**src/rtl/mem_wb_stage_if.sv**
```systemverilog
// Bundle of the EX-side instruction fields, the data-memory read port and the
// writeback/status outputs of the MEM/WB stage.
interface mem_wb_stage_if;
    logic        advance;
    logic        flush;
    logic        ex_valid;
    logic        ex_regWrite;
    logic [4:0]  ex_writeReg;
    logic [31:0] ex_aluResult;
    logic [31:0] ex_pcPlus4;
    logic [15:0] ex_upperImm;
    logic [1:0]  ex_wbSource;
    logic        ex_memRead;
    logic [1:0]  ex_loadSize;
    logic        ex_loadSigned;
    logic        dmem_hit;
    logic [31:0] dmem_rdata;
    logic        dmem_ren;
    logic [31:0] dmem_addr;
    logic        stall_out;
    logic        wb_regWrite;
    logic [4:0]  wb_writeReg;
    logic [31:0] wb_writeData;
    logic        mem_timeout;

    modport master (
        output advance, flush, ex_valid, ex_regWrite, ex_writeReg, ex_aluResult,
               ex_pcPlus4, ex_upperImm, ex_wbSource, ex_memRead, ex_loadSize,
               ex_loadSigned, dmem_hit, dmem_rdata,
        input  dmem_ren, dmem_addr, stall_out, wb_regWrite, wb_writeReg,
               wb_writeData, mem_timeout
    );

    modport slave (
        input  advance, flush, ex_valid, ex_regWrite, ex_writeReg, ex_aluResult,
               ex_pcPlus4, ex_upperImm, ex_wbSource, ex_memRead, ex_loadSize,
               ex_loadSigned, dmem_hit, dmem_rdata,
        output dmem_ren, dmem_addr, stall_out, wb_regWrite, wb_writeReg,
               wb_writeData, mem_timeout
    );
endinterface

```
**src/rtl/mem_wb_stage.sv**
```systemverilog
// MEM/WB stage: holds the instruction leaving EX, issues its data-memory read,
// aligns/extends the load data and produces a single-cycle register writeback.
module mem_wb_stage #(
    parameter int TIMEOUT_CYCLES = 255,
    parameter int CNT_W          = 8
) (
    input logic          CLK,
    input logic          nRST,
    mem_wb_stage_if.slave bus
);

    typedef enum logic [0:0] {ST_IDLE = 1'b0, ST_DONE = 1'b1} state_t;

    localparam logic [CNT_W-1:0] CNT_MAX = CNT_W'(TIMEOUT_CYCLES);

    state_t      state_r;
    state_t      state_nxt_s;
    logic        r_valid_r;
    logic        r_reg_write_r;
    logic [4:0]  r_write_reg_r;
    logic [31:0] r_alu_r;
    logic [31:0] r_pc4_r;
    logic [15:0] r_uimm_r;
    logic [1:0]  r_wb_src_r;
    logic        r_mem_read_r;
    logic [1:0]  r_load_size_r;
    logic        r_load_signed_r;
    logic [CNT_W-1:0] cnt_r;
    logic [CNT_W-1:0] cnt_nxt_s;
    logic        timeout_r;
    logic        wb_we_r;
    logic [4:0]  wb_reg_r;
    logic [31:0] wb_data_r;
    logic        load_pending_s;
    logic        stall_s;
    logic        capture_s;
    logic        retire_s;

    // Big-endian lane select followed by sign or zero extension.
    function automatic logic [31:0] align_load(input logic [31:0] rdata,
                                               input logic [1:0]  off,
                                               input logic [1:0]  size,
                                               input logic        sgn);
        logic [15:0] lane16;
        logic [7:0]  lane8;
        logic [31:0] res;
        lane16 = 16'd0;
        lane8  = 8'd0;
        res    = rdata;
        case (size)
            2'd1: begin
                lane16 = off[1] ? rdata[15:0] : rdata[31:16];
                res    = {{16{sgn & lane16[15]}}, lane16};
            end
            2'd2: begin
                case (off)
                    2'd0:    lane8 = rdata[31:24];
                    2'd1:    lane8 = rdata[23:16];
                    2'd2:    lane8 = rdata[15:8];
                    2'd3:    lane8 = rdata[7:0];
                    default: lane8 = rdata[31:24];
                endcase
                res = {{24{sgn & lane8[7]}}, lane8};
            end
            default: res = rdata;
        endcase
        return res;
    endfunction

    function automatic logic [31:0] wb_select(input logic [1:0]  src,
                                              input logic [31:0] alu,
                                              input logic [31:0] ld,
                                              input logic [31:0] pc4,
                                              input logic [15:0] uimm);
        logic [31:0] res;
        case (src)
            2'd0:    res = alu;
            2'd1:    res = ld;
            2'd2:    res = pc4;
            2'd3:    res = {uimm, 16'd0};
            default: res = alu;
        endcase
        return res;
    endfunction

    // Stage-level handshake terms; retire marks the one edge that writes back R.
    always_comb begin
        load_pending_s = r_valid_r && r_mem_read_r && (state_r == ST_IDLE);
        stall_s        = load_pending_s && !bus.dmem_hit;
        capture_s      = bus.advance && !stall_s && !bus.flush;
        retire_s       = r_valid_r && (state_r == ST_IDLE) && !bus.flush &&
                         (!r_mem_read_r || bus.dmem_hit);
    end

    assign bus.dmem_ren     = load_pending_s;
    assign bus.dmem_addr    = {r_alu_r[31:2], 2'b00};
    assign bus.stall_out    = stall_s;
    assign bus.wb_regWrite  = wb_we_r;
    assign bus.wb_writeReg  = wb_reg_r;
    assign bus.wb_writeData = wb_data_r;
    assign bus.mem_timeout  = timeout_r;

    // FSM state register.
    always_ff @(posedge CLK or negedge nRST) begin
        if (!nRST) begin
            state_r <= ST_IDLE;
        end else begin
            state_r <= state_nxt_s;
        end
    end

    // DONE blocks a second writeback/request while R is held by an external stall.
    always_comb begin
        state_nxt_s = state_r;
        case (state_r)
            ST_IDLE: begin
                if (retire_s && !capture_s) begin
                    state_nxt_s = ST_DONE;
                end else begin
                    state_nxt_s = ST_IDLE;
                end
            end
            ST_DONE: begin
                if (bus.flush || capture_s) begin
                    state_nxt_s = ST_IDLE;
                end else begin
                    state_nxt_s = ST_DONE;
                end
            end
            default: state_nxt_s = ST_IDLE;
        endcase
    end

    // Stage register R: flush beats capture, otherwise hold.
    always_ff @(posedge CLK or negedge nRST) begin
        if (!nRST) begin
            r_valid_r       <= 1'b0;
            r_reg_write_r   <= 1'b0;
            r_write_reg_r   <= 5'd0;
            r_alu_r         <= 32'd0;
            r_pc4_r         <= 32'd0;
            r_uimm_r        <= 16'd0;
            r_wb_src_r      <= 2'd0;
            r_mem_read_r    <= 1'b0;
            r_load_size_r   <= 2'd0;
            r_load_signed_r <= 1'b0;
        end else if (bus.flush) begin
            r_valid_r <= 1'b0;
        end else if (capture_s) begin
            r_valid_r       <= bus.ex_valid;
            r_reg_write_r   <= bus.ex_regWrite;
            r_write_reg_r   <= bus.ex_writeReg;
            r_alu_r         <= bus.ex_aluResult;
            r_pc4_r         <= bus.ex_pcPlus4;
            r_uimm_r        <= bus.ex_upperImm;
            r_wb_src_r      <= bus.ex_wbSource;
            r_mem_read_r    <= bus.ex_memRead;
            r_load_size_r   <= bus.ex_loadSize;
            r_load_signed_r <= bus.ex_loadSigned;
        end
    end

    // Wait counter next value: saturating count of unanswered request cycles.
    always_comb begin
        cnt_nxt_s = cnt_r;
        if (bus.flush || capture_s || (load_pending_s && bus.dmem_hit)) begin
            cnt_nxt_s = {CNT_W{1'b0}};
        end else if (stall_s && (cnt_r < CNT_MAX)) begin
            cnt_nxt_s = cnt_r + {{(CNT_W-1){1'b0}}, 1'b1};
        end else begin
            cnt_nxt_s = cnt_r;
        end
    end

    // Wait counter and sticky timeout flag.
    always_ff @(posedge CLK or negedge nRST) begin
        if (!nRST) begin
            cnt_r     <= {CNT_W{1'b0}};
            timeout_r <= 1'b0;
        end else begin
            cnt_r     <= cnt_nxt_s;
            timeout_r <= timeout_r | (cnt_nxt_s == CNT_MAX);
        end
    end

    // Registered writeback port; the enable is a one-cycle pulse per instruction.
    always_ff @(posedge CLK or negedge nRST) begin
        if (!nRST) begin
            wb_we_r   <= 1'b0;
            wb_reg_r  <= 5'd0;
            wb_data_r <= 32'd0;
        end else begin
            wb_we_r <= retire_s && r_reg_write_r && (r_write_reg_r != 5'd0);
            if (retire_s) begin
                wb_reg_r  <= r_write_reg_r;
                wb_data_r <= wb_select(r_wb_src_r, r_alu_r,
                                       align_load(bus.dmem_rdata, r_alu_r[1:0],
                                                  r_load_size_r, r_load_signed_r),
                                       r_pc4_r, r_uimm_r);
            end
        end
    end

endmodule

```
**src/flat_wrapper.sv**
```systemverilog
// flat-port wrapper written by rule: the top's interface ports become plain ports
module mem_wb_stage_flat 
#(
    parameter int TIMEOUT_CYCLES = 255,
    parameter int CNT_W          = 8
)
  (CLK, nRST, bus_advance, bus_flush, bus_ex_valid, bus_ex_regWrite, bus_ex_writeReg, bus_ex_aluResult, bus_ex_pcPlus4, bus_ex_upperImm, bus_ex_wbSource, bus_ex_memRead, bus_ex_loadSize, bus_ex_loadSigned, bus_dmem_hit, bus_dmem_rdata, bus_dmem_ren, bus_dmem_addr, bus_stall_out, bus_wb_regWrite, bus_wb_writeReg, bus_wb_writeData, bus_mem_timeout);
  mem_wb_stage_if bus_i ();
  input logic CLK;
  input logic nRST;
  input wire logic [$bits(bus_i.advance)-1:0] bus_advance;
  input wire logic [$bits(bus_i.flush)-1:0] bus_flush;
  input wire logic [$bits(bus_i.ex_valid)-1:0] bus_ex_valid;
  input wire logic [$bits(bus_i.ex_regWrite)-1:0] bus_ex_regWrite;
  input wire logic [$bits(bus_i.ex_writeReg)-1:0] bus_ex_writeReg;
  input wire logic [$bits(bus_i.ex_aluResult)-1:0] bus_ex_aluResult;
  input wire logic [$bits(bus_i.ex_pcPlus4)-1:0] bus_ex_pcPlus4;
  input wire logic [$bits(bus_i.ex_upperImm)-1:0] bus_ex_upperImm;
  input wire logic [$bits(bus_i.ex_wbSource)-1:0] bus_ex_wbSource;
  input wire logic [$bits(bus_i.ex_memRead)-1:0] bus_ex_memRead;
  input wire logic [$bits(bus_i.ex_loadSize)-1:0] bus_ex_loadSize;
  input wire logic [$bits(bus_i.ex_loadSigned)-1:0] bus_ex_loadSigned;
  input wire logic [$bits(bus_i.dmem_hit)-1:0] bus_dmem_hit;
  input wire logic [$bits(bus_i.dmem_rdata)-1:0] bus_dmem_rdata;
  output wire logic [$bits(bus_i.dmem_ren)-1:0] bus_dmem_ren;
  output wire logic [$bits(bus_i.dmem_addr)-1:0] bus_dmem_addr;
  output wire logic [$bits(bus_i.stall_out)-1:0] bus_stall_out;
  output wire logic [$bits(bus_i.wb_regWrite)-1:0] bus_wb_regWrite;
  output wire logic [$bits(bus_i.wb_writeReg)-1:0] bus_wb_writeReg;
  output wire logic [$bits(bus_i.wb_writeData)-1:0] bus_wb_writeData;
  output wire logic [$bits(bus_i.mem_timeout)-1:0] bus_mem_timeout;
  assign bus_i.advance = bus_advance;
  assign bus_i.flush = bus_flush;
  assign bus_i.ex_valid = bus_ex_valid;
  assign bus_i.ex_regWrite = bus_ex_regWrite;
  assign bus_i.ex_writeReg = bus_ex_writeReg;
  assign bus_i.ex_aluResult = bus_ex_aluResult;
  assign bus_i.ex_pcPlus4 = bus_ex_pcPlus4;
  assign bus_i.ex_upperImm = bus_ex_upperImm;
  assign bus_i.ex_wbSource = bus_ex_wbSource;
  assign bus_i.ex_memRead = bus_ex_memRead;
  assign bus_i.ex_loadSize = bus_ex_loadSize;
  assign bus_i.ex_loadSigned = bus_ex_loadSigned;
  assign bus_i.dmem_hit = bus_dmem_hit;
  assign bus_i.dmem_rdata = bus_dmem_rdata;
  assign bus_dmem_ren = bus_i.dmem_ren;
  assign bus_dmem_addr = bus_i.dmem_addr;
  assign bus_stall_out = bus_i.stall_out;
  assign bus_wb_regWrite = bus_i.wb_regWrite;
  assign bus_wb_writeReg = bus_i.wb_writeReg;
  assign bus_wb_writeData = bus_i.wb_writeData;
  assign bus_mem_timeout = bus_i.mem_timeout;
  mem_wb_stage #(.TIMEOUT_CYCLES(TIMEOUT_CYCLES), .CNT_W(CNT_W)) u_core (.CLK(CLK), .nRST(nRST), .bus(bus_i));
endmodule
```
**config.mk**
```make
export PLATFORM = ihp-sg13g2
export DESIGN_NAME = mem_wb_stage_flat
export DESIGN_NICKNAME = d
export VERILOG_FILES = /design/src/rtl/mem_wb_stage_if.sv /design/src/rtl/mem_wb_stage.sv /design/src/flat_wrapper.sv
export SDC_FILE = /design/constraint.sdc
export NUM_CORES = 1
export LEC_CHECK = 0
export ABC_AREA = 1
export BUFFER_PORTS_ARGS = -buffer_cell sg13g2_buf_4
export CAP_MARGIN = 20
export CORE_UTILIZATION = 35
export CTS_BUF_LIST = sg13g2_buf_8
export CTS_CLUSTER_DIAMETER = 30
export CTS_CLUSTER_SIZE = 8
export DETAILED_ROUTE_END_ITERATION = 8
export SYNTH_ARGS = -nofsm -noshare
export SYNTH_HDL_FRONTEND = slang
export SYNTH_SLANG_ARGS = --single-unit
```
**constraint.sdc**
```tcl
create_clock -name CLK -period 1.2 [get_ports CLK]
set_input_delay 0 -clock CLK [delete_from_list [all_inputs] [get_ports CLK]]
set_output_delay 0 -clock CLK [all_outputs]
set_load 0.005 [all_outputs]
```
Word level (Yosys, flattened, before mapping)

Cells that the tools add are included.
Widths: inputs -> output; s select.

Flip-flop bits (word level): 141
Logic and storage cells: 71

$add $sub $neg: 1
Order comparisons: 1
Equal/unequal tests: 9
Muxes and demuxes: 13
Bitwise gates (word level): 5
Reductions and logical operators: 26

Operators by type and width:

| operator            | number |
|---|---|
| $pmux 32 s4         | 1 |
| $pmux 32 s2         | 1 |
| $mux 8              | 4 |
| $pmux 8 s4          | 1 |
| $mux 16             | 1 |
| $logic_and 1x1->1   | 13 |
| $eq 2x2->1 const B  | 5 |
| $add 8x1->8 const B | 1 |
| $eq 8x8->1 const B  | 1 |
| $lt 8x8->1 const B  | 1 |
| $eq 2x1->1 const B  | 3 |
| $logic_not 1->1     | 5 |
| $reduce_bool 5->1   | 1 |
| $logic_not 2->1     | 2 |
| $mux 1              | 4 |
| $logic_or 1x1->1    | 3 |
| $and 1x1->1         | 2 |
| $not 1->1           | 2 |
| $pmux 1 s2          | 1 |
| $reduce_and 2->1    | 1 |
| $reduce_bool 2->1   | 1 |
| $or 1x1->1          | 1 |

Logic depth before layout (Yosys ltp)

Gate-level depths: netlist of the first run.

Word-level depth: 11
Depth in mapped cells: 13
Mapped depth without buffers: 13

Worst setup path before layout of the first run

OpenSTA, ideal clock, no wires.

Kind: register to register
Start point: reg u_core.state_r
End point: reg u_core.r_pc4_r[15]
Library setup time: 0.122 ns
Arrival time: 0.993 ns
Data required time: 1.078 ns
Slack: 0.085 ns
Cell stages (with the launch flop): 10
Path buffers: 3
Period minus slack after synthesis: 1.115 ns
Cell sequence: dfrbpq_1 -> inv_4 -> nand2_2 -> nor2_2 -> inv_2 -> nand3_1 -> buf_2 -> buf_4 -> buf_2 -> mux2_1

Longest elaborated chain between the ends: 7

Ends and longest elaborated chain:

| element                        | line                | source |
|---|---|---|
| start, declared                | mem_wb_stage.sv:16  | `state_t state_r;` |
| start signal, assigned         | mem_wb_stage.sv:108 | `state_r <= state_nxt_s;` |
| $not 1->1                      | mem_wb_stage.sv:88  | `load_pending_s = r_valid_r && r_mem_read_r && (state_r == ST_IDLE);` |
| $logic_and 1x1->1              | mem_wb_stage.sv:88  |  |
| $logic_and 1x1->1              | mem_wb_stage.sv:89  | `stall_s = load_pending_s && !bus.dmem_hit;` |
| via bus_stall_out              | flat_wrapper.sv:27  | `output wire logic [$bits(bus_i.stall_out)-1:0] bus_stall_out;` |
| $logic_not 1->1                | mem_wb_stage.sv:90  | `capture_s = bus.advance && !stall_s && !bus.flush;` |
| $logic_and 1x1->1 (2 in a row) | mem_wb_stage.sv:90  |  |
| $reduce_and 2->1 (no line)     | -                   |  |
| end signal, assigned           | mem_wb_stage.sv:154 | `r_pc4_r <= bus.ex_pcPlus4;` |
| end, declared                  | mem_wb_stage.sv:22  | `logic [31:0] r_pc4_r;` |

The timed path passes the listed nets, and every way through them passes these cells.
A chain may end at the register's enable or synchronous reset.

Worst setup path after layout of the first run

Start point: reg u_core.state_r
End point: reg u_core.timeout_r (netlist: u_core.bus.mem_timeout)

Longest elaborated chain between the ends: 11

Ends and longest elaborated chain:

| element                        | line                | source |
|---|---|---|
| $not 1->1 (*)                  | mem_wb_stage.sv:88  |  |
| $logic_and 1x1->1 (*)          | mem_wb_stage.sv:88  |  |
| $logic_and 1x1->1              | mem_wb_stage.sv:89  |  |
| $logic_not 1->1                | mem_wb_stage.sv:90  |  |
| $logic_and 1x1->1 (2 in a row) | mem_wb_stage.sv:90  |  |
| $logic_or 1x1->1 (2 in a row)  | mem_wb_stage.sv:166 | `if (bus.flush \|\| capture_s \|\| (load_pending_s && bus.dmem_hit)) begin` |
| $mux 8 (*)                     | mem_wb_stage.sv:166 |  |
| $eq 8x8->1 (*)                 | mem_wb_stage.sv:182 | `timeout_r <= timeout_r \| (cnt_nxt_s == CNT_MAX);` |
| $or 1x1->1 (*)                 | mem_wb_stage.sv:182 |  |
| end signal, assigned           | mem_wb_stage.sv:182 |  |
| end, declared                  | mem_wb_stage.sv:30  | `logic timeout_r;` |

Mark *: on every way between the ends. The rest lies on a longest branch, timed or not.

==> summary.txt, run 1 <==
Timing
  • Clock skew: 0.00679 ns
  • Slew at the pin closest to its max-slew limit: 0.262 ns
  • Max Slew Vio Count: 0
  • Rel. slew slack: 0.895
  • Setup tns final: -0.00432 ns
  • Tcrit/Tclk final: 1.00
  • Final WS setup: -0.00432 ns
  • Max-fanout violation count: 1
  • Fmax achieved: 830 MHz
  • Hold Violations, Final: 0
  • Min Tclk post-route: 1.20 ns
  • Setup violators final: 1
  • RSZ-0062 raised after global routing: yes

Drt
  • DRC: 0
  • Antenna-violating nets left: 0
  • DRT iter0 DRCs: 299
  • Via/cell ratio: 5.64
  • DR vias: 6126
  • Final wirelength: 32800 um
  • TritonRoute pass-1 iters: 5
  • Wire per inst: 30.1 um

Layout
  • Footprint of the multi-input gates: 4670 um2
  • Diodes inserted: 0
  • Fill cell count: 1862
  • Share of layout cells above drive strength 1: 0.314
  • Area growth from synthesis to layout: 52.2%
  • Fin area: 18900 um2
  • Final-stage net count: 1206
  • Reg area: 6910 um2

Min path
  • Worst Hold Class: in2reg

Die
  • Die area: 49800 um2
  • Starting Density: 0.357
  • I/O pin count: 203
  • Total core area: 34800 um2
  • Die H: 223 um
  • DIE WIDTH: 223 um
  • # Taps: 0
  • Placement Rows: 49

Yosys
  • Most common cell in the synthesized netlist: dfrbpq_1
  • Main synth FF type: dfrbpq_1
  • YS warnings: 1
  • Synth area leader: dfrbpq_1
  • Synth top area share: 0.557
  • Distinct cell type count after synthesis: 28
  • Register bit total from synthesis: 141
  • Synth area leaders: dfrbpq_1 56%, mux2_1 12%, a22oi_1 4.1%, inv_1 3.1%, buf_1 2.7%
  • Cells after synthesis: 681
  • Post-synthesis cell area: 12400 um2
  • Post-synthesis sequential area ratio: 0.557
  • Synth Area per Inst: 18.2 um2
  • Most frequent cells after synthesis: 141 x dfrbpq_1, 79 x mux2_1, 71 x inv_1

Worst setup path
  • CP Launch Type: flop
  • Maximum fanout along the worst path: 5
  • Worst Setup Path Type: reg2reg
  • Critical path data required time: 1.39 ns
  • Crit end category: flop
  • Flop2flop setup slack: -0.004 ns
  • Worst Path Arrival: 1.39 ns

Status
  • Status: finished with violations
  • Failing checks: max-fanout violations, negative setup slack

Power
  • Power Density: 803 nW/um2
  • Max rail drop VDD: 18.8 mV
  • Leak Pwr: 1170 nW
  • Total power: 15.2 mW

Clock network
  • Buffer type at the clock tree root: buf_8
  • Clock Pin Slew Worst Setup and Hold Paths: 0.03 ns
  • Worst skew pair latency: 0.30 ns
  • H-tree levels: 5
  • CTS tree: done
  • Total CTS buffers: 49
  • Clock Tree Buf Depth: 3
  • Clock Sinks: 141

GRT
  • GRT Util Overall: 0.0858
  • Initial antenna violation count: 0
  • Largest net degree at the start of global routing: 17
  • Number of global-route vias before repair: 6609
  • Global-route wire length before repair: 47900 um
  • Grt ovf: 0

Placed design
  • Routability cong.: 0.523
  • DP Worst Slack: 0.00471 ns
  • DPL Wire Length: 25000 um
  • Area post-placement: 15700 um2
  • IO Port Bufs: 200

Flow run
  • Max Cap Viol: 0
## cell usage in the layout (no fill, tap or decap), types with 36 or more instances in the layout
| cell | n |
|---|---|
| buf_4 | 208 |
| dfrbpq_1 | 140 |
| dlygate4sd3_1 | 104 |
| inv_1 | 81 |
| mux2_1 | 79 |
| buf_1 | 67 |
| buf_8 | 57 |
| a22oi_1 | 47 |
| nand2_1 | 36 |
## registers in the layout, indices dropped and copies added, names as in the netlist, 2 cells and up
name / count
u_core.r_pc4_r: 32
u_core.r_load_size_r: 2
u_core.cnt_r: 8
u_core.r_wb_src_r: 2
u_core.r_uimm_r: 16
u_core.r_alu_r: 32
u_core.r_write_reg_r: 5
u_core.bus.wb_writeData: 32
u_core.bus.wb_writeReg: 5
## where the power goes
part | total (mW) | switching [mW] | internal, mW
combinational | 2.73 | 1.08 | 1.66
sequential | 7.86 | 0.394 | 7.47
clock | 4.56 | 1.54 | 3.02
## cell families after synthesis
logic type,after synthesis,share of synthesized area
mux,79,0.116
other cells,1,0.000586
buf+inv,145,0.0798
compound gates,127,0.113
flops,141,0.557
xor+xnor,1,0.00117
simple gates,187,0.132
## worst max-delay path: stages, from the launching register on
cell,delay (ns)
dfrbpq_2,0.19
inv_4,0.03
nand2_2,0.07
nor2_2,0.10
inv_2,0.05
nand2_2,0.04
nand2_2,0.06
nor2_2,0.11
nand3_1,0.13
nor2_1,0.09
nand2_2,0.06
nor2_2,0.06
nand2_2,0.06
nand2_2,0.03
## final timing paths
kind	startpoint	endpoint	depth (start not counted)
min in group asynchronous	nRST	u_core.bus.wb_writeData[21]	2
worst min-delay path	bus_dmem_rdata[18]	u_core.bus.wb_writeData[18]	5
worst max-delay path	u_core.state_r	u_core.bus.mem_timeout	13
worst max register to register	u_core.state_r	u_core.bus.mem_timeout	13
worst min register to register	u_core.bus.mem_timeout	u_core.bus.mem_timeout	2
max in group asynchronous	nRST	u_core.bus.mem_timeout	3
## through the flow
step | hold WS (ns) | utilization | std cells
6_report | 0.0177 | 0.543 | 1087
5_1_grt | 0.00471 | 0.543 | 1087
4_1_cts | 0.00475 | 0.534 | 1075
3_5_place_dp | 0.178 | 0.451 | 911
3_3_place_gp | 0.178 | 0.451 | 911
2_1_floorplan | 0.0959 | - | 682
## cell type report
cell class                 count  share of cell area
inverter                      77              0.0233
clock buffer                  49              0.0612
clock inverter                13             0.00375
tie                            2            0.000769
timing repair buffer         411               0.297
multi-input combinational    394               0.248
sequential                   141               0.366
## layer usage
| layer | track usage | wire length (um) |
|---|---|---|
| Metal2 | 0.210 | 17200 |
| Metal3 | 0.140 | 15000 |
| Metal4 | 0.000354 | 532 |
| Metal5 | 0 | 0 |
## repair_timing
action,in CTS,in global routing
hold endpoints to repair,99,2
setup buffers,0,10
hold buffers,102,2
setup endpoints to repair,2,57
pin swaps,1,14
resized for setup,1,34
No activity file was read; power rests on OpenSTA's default activity.
==> run 2, diff against run 1 <==
Settings changed: HOLD_SLACK_MARGIN set to 0.06, SLEW_MARGIN set to 10.
==> run 2 against run 1 <==
Compared with the run above: the run still ends with max-fanout violations, negative setup slack unresolved; wire length is 4.5% higher; first-iteration DRC count is 13% higher; die area stayed put; critical path depth stayed put; cell count is 2.7% higher; hold slack better by 0.095 ns; clock power hardly changed; via count is 3.2% higher; sequential power hardly changed; utilization is 1.3 points higher; non-clock buffer count is 29 higher.
==> summary.txt, run 2 (synthesized netlist as in run 1, its figures left out) <==
Status
  • Status: finished with violations
  • Failing checks: max-fanout violations, negative setup slack

Min path
  • Min-delay src: bus_dmem_hit
  • Worst hold path depth: 8 (+3)
  • Hold EP: u_core.r_valid_r
  • Worst Hold Class: in2reg

Worst setup path
  • CP cell instances: inv_4 > nand2_2 > nor2_2 > inv_2 > nand2_2 > nand2_2 > nor2_2 > nand3_1 > nor2_1 > nand2_2 > nor2_2 > nand2_2 > nand2_2
  • Crit Reg-Reg Endpoint: u_core.bus.mem_timeout
  • Maximum fanout along the worst path: 5 (unchanged)
  • CP delay by family, top: simple AND/OR/NAND/NOR gates
  • Critical path data required time: 1.39 ns (about the same)
  • R2R depth: 13 (unchanged)
  • Worst Path Arrival: 1.39 ns (about the same)
  • Worst Setup Path Type: reg2reg
  • Buffers & Inverters on Critical Path: 2 (unchanged)
  • WP depth: 13 (unchanged)
  • Flop2flop setup slack: -0.004 ns (about the same)
  • Crit end category: flop
  • CP Launch Type: flop
  • CP max stage delay: 0.19 ns (about the same)
  • Reg-to-Reg Start: u_core.state_r
  • Top cell by count, worst path: nand2_2
  • CP max-delay cell: dfrbpq_2

Layout
  • Fin area: 19300 um2 (+2.4%)
  • Final-stage net count: 1235 (+2.4%)
  • Diodes inserted: 0 (unchanged)
  • Reg area: 6910 um2 (unchanged)
  • Commonest non-fill, non-tap cell in the layout: buf_4
  • Share of layout cells above drive strength 1: 0.306 (-0.00815)
  • Fill cell count: 1818 (-2.4%)
  • Commonest cells after routing, fill and taps aside: 207 x buf_4, 140 x dfrbpq_1, 129 x dlygate4sd3_1
  • Area growth from synthesis to layout: 55.9%
  • Footprint of the multi-input gates: 4660 um2 (-0.19%)

Die
  • Placement Rows: 49 (unchanged)
  • Die area: 49800 um2 (unchanged)
  • I/O pin count: 203 (unchanged)
  • # Taps: 0 (unchanged)
  • Total core area: 34800 um2 (unchanged)
  • Die H: 223 um (unchanged)
  • DIE WIDTH: 223 um (unchanged)
  • Starting Density: 0.357 (unchanged)

Timing
  • Hold WS: 0.112 ns (+0.0947 ns)
  • Max-fanout violation count: 1 (unchanged)
  • Rel. slew slack: 0.898 (+0.00274)
  • Min Tclk post-route: 1.20 ns (-0.0000880 ns)
  • Final WS setup: -0.00423 ns (+0.0000880 ns)
  • Setup violators final: 1 (unchanged)
  • RSZ-0062 raised after global routing: yes
  • Clock skew: 0.00673 ns (-0.0000592 ns)
  • Tcrit/Tclk final: 1.00 (about the same)
  • Slew at the pin closest to its max-slew limit: 0.256 ns (-0.00687 ns)
  • Fmax achieved: 830 MHz (about the same)
  • Max Slew Vio Count: 0 (unchanged)
  • Hold Violations, Final: 0 (unchanged)

GRT
  • Grt ovf: 0 (unchanged)
  • Initial antenna violation count: 0 (unchanged)
  • Largest net degree at the start of global routing: 17 (unchanged)
  • Global-route wire length before repair: 50000 um (+4.3%)
  • Number of global-route vias before repair: 6729 (+1.8%)
  • GRT Util Overall: 0.0896 (+0.00380)

Power
  • Total power: 15.3 mW (+0.70%)
  • Leak Pwr: 1150 nW (-1.2%)
  • Internal power: 12.2 mW (+0.43%)
  • Switch Pwr: 3.07 mW (+1.8%)
  • Logic pwr share: 0.184 (+0.004)
  • Sw Ratio: 0.201 (+0.00222)
  • Part of the power in registers: 0.516 (-0.003)
  • Clock share of power: 0.300 (about the same)
  • Max rail drop VDD: 18.9 mV (+0.67%)
  • Power Density: 790 nW/um2 (-1.7%)

Clock network
  • Clock Sinks: 141 (unchanged)
  • Clock Tree Buf Depth: 3 (unchanged)
  • Worst skew pair latency: 0.31 ns (about the same)
  • H-tree levels: 5 (unchanged)
  • Buffer type at the clock tree root: buf_8
  • CTS tree: done
  • Total CTS buffers: 49 (unchanged)
  • Clock Pin Slew Worst Setup and Hold Paths: 0.03 ns (about the same)

Drt
  • Antenna-violating nets left: 0 (unchanged)
  • DR vias: 6323 (+3.2%)
  • Wire per inst: 30.7 um (+1.8%)
  • DRT iter0 DRCs: 339 (+13%)
  • Via/cell ratio: 5.67 (+0.53%)
  • TritonRoute pass-1 iters: 4 (-1)
  • Final wirelength: 34200 um (+4.5%)
  • DRC: 0 (unchanged)

Flow run
  • Max Cap Viol: 0 (unchanged)

Placed design
  • IO Port Bufs: 200 (unchanged)
  • Area post-placement: 15700 um2 (unchanged)
  • Routability cong.: 0.523 (unchanged)
  • DPL Wire Length: 25000 um (unchanged)
  • DP Worst Slack: 0.00471 ns (unchanged)
run 2: cell types whose count changed in the layout (fill, tap and decap cells not counted), sizes merged:
| cell | change |
|---|---|
| buf | +4 |
| dlygate4sd3 | +25 |
run 2: repair_timing:
item                                    CTS  global route
hold buffers                            128             1
gates resized for setup                   1            36
hold endpoints to repair                136             1
endpoints found under the setup margin    2            56
gates cloned                              0             0
pin swaps                                 1            15
setup buffers                             0            14
run 2: worst reg2reg max path, stage by stage (launching register included):
cell      delay [ns]
dfrbpq_2        0.19
inv_4           0.03
nand2_2         0.07
nor2_2          0.11
inv_2           0.06
nand2_2         0.04
nand2_2         0.06
nor2_2          0.11
nand3_1         0.13
nor2_1          0.09
nand2_2         0.06
nor2_2          0.06
nand2_2         0.06
nand2_2         0.03
run 2: worst max-delay path by stage:
stage | start | to | slack (ns)
after floorplan | u_core.state_r | u_core.r_pc4_r[15] | 0.09
after global placement | u_core.r_alu_r[1] | u_core.bus.wb_writeData[2] | 0.04
after detailed placement | u_core.state_r | u_core.bus.wb_writeData[21] | 0.005
after CTS | u_core.state_r | u_core.bus.wb_writeData[20] | 0.001
after global routing | u_core.r_load_size_r[1] | u_core.bus.wb_writeData[22] | -0.11
final | u_core.state_r | u_core.bus.mem_timeout | -0.004
run 2: per-stage QoR:
step	std cells	TNS (ns)	util
global route	1116	-1.82	0.556
finish	1116	-0.00423	0.556
global placement	911	0	0.451
CTS	1101	0	0.546
detailed placement	911	0	0.451
floorplan	682	0	-
run 2: power groups by stage:
stage / Combinational [mW] / Sequential, mW / Clock, mW
after floorplan: 1.11 / 7.76 / 0
after global placement: 2.43 / 7.90 / 0
after detailed placement: 2.45 / 7.91 / 0
after CTS: 2.74 / 7.87 / 4.61
after global routing: 3.05 / 7.95 / 4.85
final: 2.81 / 7.87 / 4.57
run 2: metal layers:
metal   vias to the layer above  routed length (um)  global-route usage
Metal5                        -                   7                   0
Metal4                        2                 369                   0
Metal3                       80               15200               0.141
Metal2                     2961               18600               0.226
Metal1                     3280                   -                   -
run 2: layout make-up:
type | instances | share of cell area
clock buffers | 49 | 0.0598
clock inverters | 13 | 0.00366
inverters | 77 | 0.0227
multi-input cells | 394 | 0.241
flip-flops and latches | 141 | 0.358
tie cells | 2 | 0.000751
repair buffers | 440 | 0.314
==> run 3, diff against run 2 <==
Settings changed: ABC_AREA 1 to 0, GPL_ROUTABILITY_DRIVEN set to 0, RECOVER_POWER set to 25.
==> run 3 against run 2 <==
Compared with the run above: the flow finishes with violations (max-fanout violations); via count down 4.1%; combinational power shrank 1%; clock power about the same; setup slack improved by 0.085 ns; utilization down 2.6 points; sequential power about the same; hold slack improved by 0.0075 ns; synthesized area grew 2.5%; critical path depth shrank 4; clock skew is 0.0020 ns higher.
==> summary.txt, run 3 <==
Power
  • Internal power: 12.2 mW (+0.18%)
  • Sw Ratio: 0.198 (-0.00296)
  • Leak Pwr: 1230 nW (+6.9%)
  • Part of the power in registers: 0.518 (+0.002)
  • Max rail drop VDD: 17.2 mV (-8.8%)
  • Power Density: 800 nW/um2 (+1.3%)
  • Switch Pwr: 3.01 mW (-1.7%)
  • Clock share of power: 0.300 (about the same)
  • Logic pwr share: 0.182 (-0.002)

Yosys
  • Synth area leaders: dfrbpq_1 54%, mux2_1 16%, buf_1 2.9%, o21ai_1 2.8%, nand2_1 2.4%
  • Post-synthesis cell area: 12700 um2 (+2.5%)
  • Post-synthesis xor/xnor area fraction: 0.00343 (+0.00226)
  • Post-synthesis sequential area ratio: 0.544 (-0.0134)
  • Post-synthesis simple-gate area fraction: 0.124 (-0.00876)
  • Mux share of post-synthesis cell area: 0.166 (+0.0502)
  • Main combinational cell family by area after synthesis: multiplexers
  • Synth area leader: dfrbpq_1
  • Compound-Gate Fraction of Synth Area: 0.0895 (-0.0237)
  • YS warnings: 1 (unchanged)
  • Cells after synthesis: 639 (-6.2%)
  • Most frequent cells after synthesis: 141 x dfrbpq_1, 114 x mux2_1, 50 x buf_1
  • Most common cell in the synthesized netlist: dfrbpq_1
  • Register bit total from synthesis: 141 (unchanged)
  • Distinct cell type count after synthesis: 32 (+14%)
  • Main synth FF type: dfrbpq_1
  • Synth top area share: 0.544 (-0.0134)
  • Synth Area per Inst: 19.9 um2 (+9.2%)

Die
  • Starting Density: 0.354 (-0.00306)
  • Placement Rows: 50 (+2.0%)
  • Die area: 50800 um2 (+2.1%)
  • Total core area: 35900 um2 (+3.3%)
  • DIE WIDTH: 225 um (+1.0%)
  • I/O pin count: 203 (unchanged)
  • # Taps: 0 (unchanged)
  • Die H: 225 um (+1.0%)

Timing
  • Clock skew: 0.00871 ns (+0.00198 ns)
  • Hold WS: 0.120 ns (+0.00746 ns)
  • Min Tclk post-route: 1.12 ns (-0.0854 ns)
  • Max-fanout violation count: 1 (unchanged)
  • Setup violators final: 0 (-1)
  • Fmax achieved: 894 MHz (+7.6%)
  • Max Slew Vio Count: 0 (unchanged)
  • RSZ-0062 raised after global routing: yes
  • Tcrit/Tclk final: 0.932 (-0.0712)
  • Slew at the pin closest to its max-slew limit: 0.291 ns (+0.0357 ns)
  • Rel. slew slack: 0.884 (-0.0142)
  • Hold Violations, Final: 0 (unchanged)

Drt
  • Final wirelength: 33100 um (-3.4%)
  • Wire per inst: 31.1 um (+1.5%)
  • Via/cell ratio: 5.71 (+0.75%)
  • Antenna-violating nets left: 0 (unchanged)
  • DR vias: 6062 (-4.1%)
  • TritonRoute pass-1 iters: 4 (unchanged)
  • DRC: 0 (unchanged)
  • DRT iter0 DRCs: 259 (-24%)

GRT
  • Number of global-route vias before repair: 6716 (-0.19%)
  • Grt ovf: 0 (unchanged)
  • GRT Util Overall: 0.0868 (-0.00280)
  • Initial antenna violation count: 0 (unchanged)
  • Global-route wire length before repair: 49700 um (-0.50%)
  • Largest net degree at the start of global routing: 17 (unchanged)

Clock network
  • Clock Sinks: 141 (unchanged)
  • Worst skew pair latency: 0.30 ns (about the same)
  • CTS tree: done
  • Buffer type at the clock tree root: buf_8
  • Total CTS buffers: 49 (unchanged)
  • Clock Tree Buf Depth: 3 (unchanged)
  • Clock Pin Slew Worst Setup and Hold Paths: 0.03 ns (about the same)
  • H-tree levels: 5 (unchanged)

Layout
  • Diodes inserted: 0 (unchanged)
  • Commonest non-fill, non-tap cell in the layout: buf_4
  • Share of layout cells above drive strength 1: 0.248 (-0.0579)
  • Finished Core Util: 0.530 (-0.0258)
  • Area growth from synthesis to layout: 49.9%
  • Final-stage net count: 1181 (-4.4%)
  • Fill cell count: 1934 (+6.4%)
  • Commonest cells after routing, fill and taps aside: 171 x buf_4, 137 x dfrbpq_1, 127 x dlygate4sd3_1

Status
  • Status: finished with violations
  • Failing checks: max-fanout violations

Flow run
  • Max Cap Viol: 0 (unchanged)

Worst setup path
  • Worst Setup Path Type: reg2reg
  • Worst Path Arrival: 1.29 ns (-0.10 ns)
  • Setup crit start: u_core.state_r
  • Top cell by count, worst path: buf_8
  • Maximum fanout along the worst path: 8 (+3)
  • Reg-to-Reg Start: u_core.state_r
  • CP max stage delay: 0.17 ns (-0.02 ns)
  • Crit end category: flop
  • Critical path data required time: 1.37 ns (-0.02 ns)
  • CP Launch Type: flop
  • CP max-delay cell: dfrbpq_1
  • CP cell instances: buf_1 > nor2b_2 > nand3_1 > buf_8 > buf_8 > buf_8 > nor3_1 > a21oi_1 > o21ai_1

Min path
  • Min-delay src: bus_dmem_rdata[6]
  • Worst Hold Class: in2reg

Placed design
  • DPL Wire Length: 25000 um (+0.16%)
  • IO Port Bufs: 200 (unchanged)
## run 3: layout make-up
cell class	count	area (um2)	share of cell area
clock inverter	13	70.8	0.00372
multi-input combinational	402	4890	0.257
tie	2	14.5	0.000762
timing repair buffer	442	5920	0.311
sequential	141	6910	0.363
inverter	13	72.6	0.00381
clock buffer	49	1160	0.0607
## run 3: metal layers
layer / track usage / wire length, um / share of wire
Metal2: 0.210 / 17500 / 0.53
Metal3: 0.143 / 15200 / 0.46
Metal5: 0 / 0 / 0
Metal4: 0.00121 / 436 / 0.013
## run 3: worst paths after layout
kind / slack, ns / cells after the start / end
max: 0.08 / 9 / u_core.bus.wb_writeData[9]
min in group asynchronous: 0.44 / 2 / u_core.bus.wb_writeData[13]
min: 0.12 / 5 / u_core.bus.wb_writeData[6]
min reg2reg: 0.28 / 1 / u_core.bus.wb_regWrite
max reg2reg: 0.08 / 9 / u_core.bus.wb_writeData[9]
max in group asynchronous: 0.19 / 4 / u_core.r_alu_r[13]
## run 3: kinds of logic after synthesis
family / after synthesis
AOI/OAI and AO/OA: 111
xor gates and xnor gates: 3
buffers and inverters: 95
DFF: 141
muxes: 115
other: 1
and+or+nand+nor: 173
## run 3: power groups by stage
stage	registers [mW]	clock network [mW]	logic, mW
finish	7.89	4.57	2.77
global route	7.98	4.85	3.01
CTS	7.93	4.60	2.93
detailed placement	7.96	0	2.66
global placement	7.97	0	2.61
floorplan	7.83	0	1.29
## run 3: metrics by stage
stage	cells	worst slack, ns	power (mW)	area [um2]	setup TNS, ns
after floorplan	640	0.0153	9.12	12700	0
after global placement	865	-0.124	10.6	15700	-0.815
after detailed placement	865	-0.112	10.6	15700	-0.737
after CTS	1056	0.00858	15.5	19000	0
after global routing	1062	-0.0118	15.8	19000	-0.0159
final	1062	0.0812	15.2	19000	0
## run 3: critical path, delay by kind of cell (launching register included)
family          cells  cell delay, ns
flops               1            0.17
compound gates      2            0.09
buf+inv             4            0.38
simple gates        3            0.35
## run 3: timing repair
item | 4_1_cts | 5_1_grt
setup endpoints to repair | 11 | 87
pin swaps | 2 | 5
setup buffers | 2 | 7
hold buffers | 127 | 0
hold endpoints to repair | 126 | 0
gates resized for setup | 4 | 17
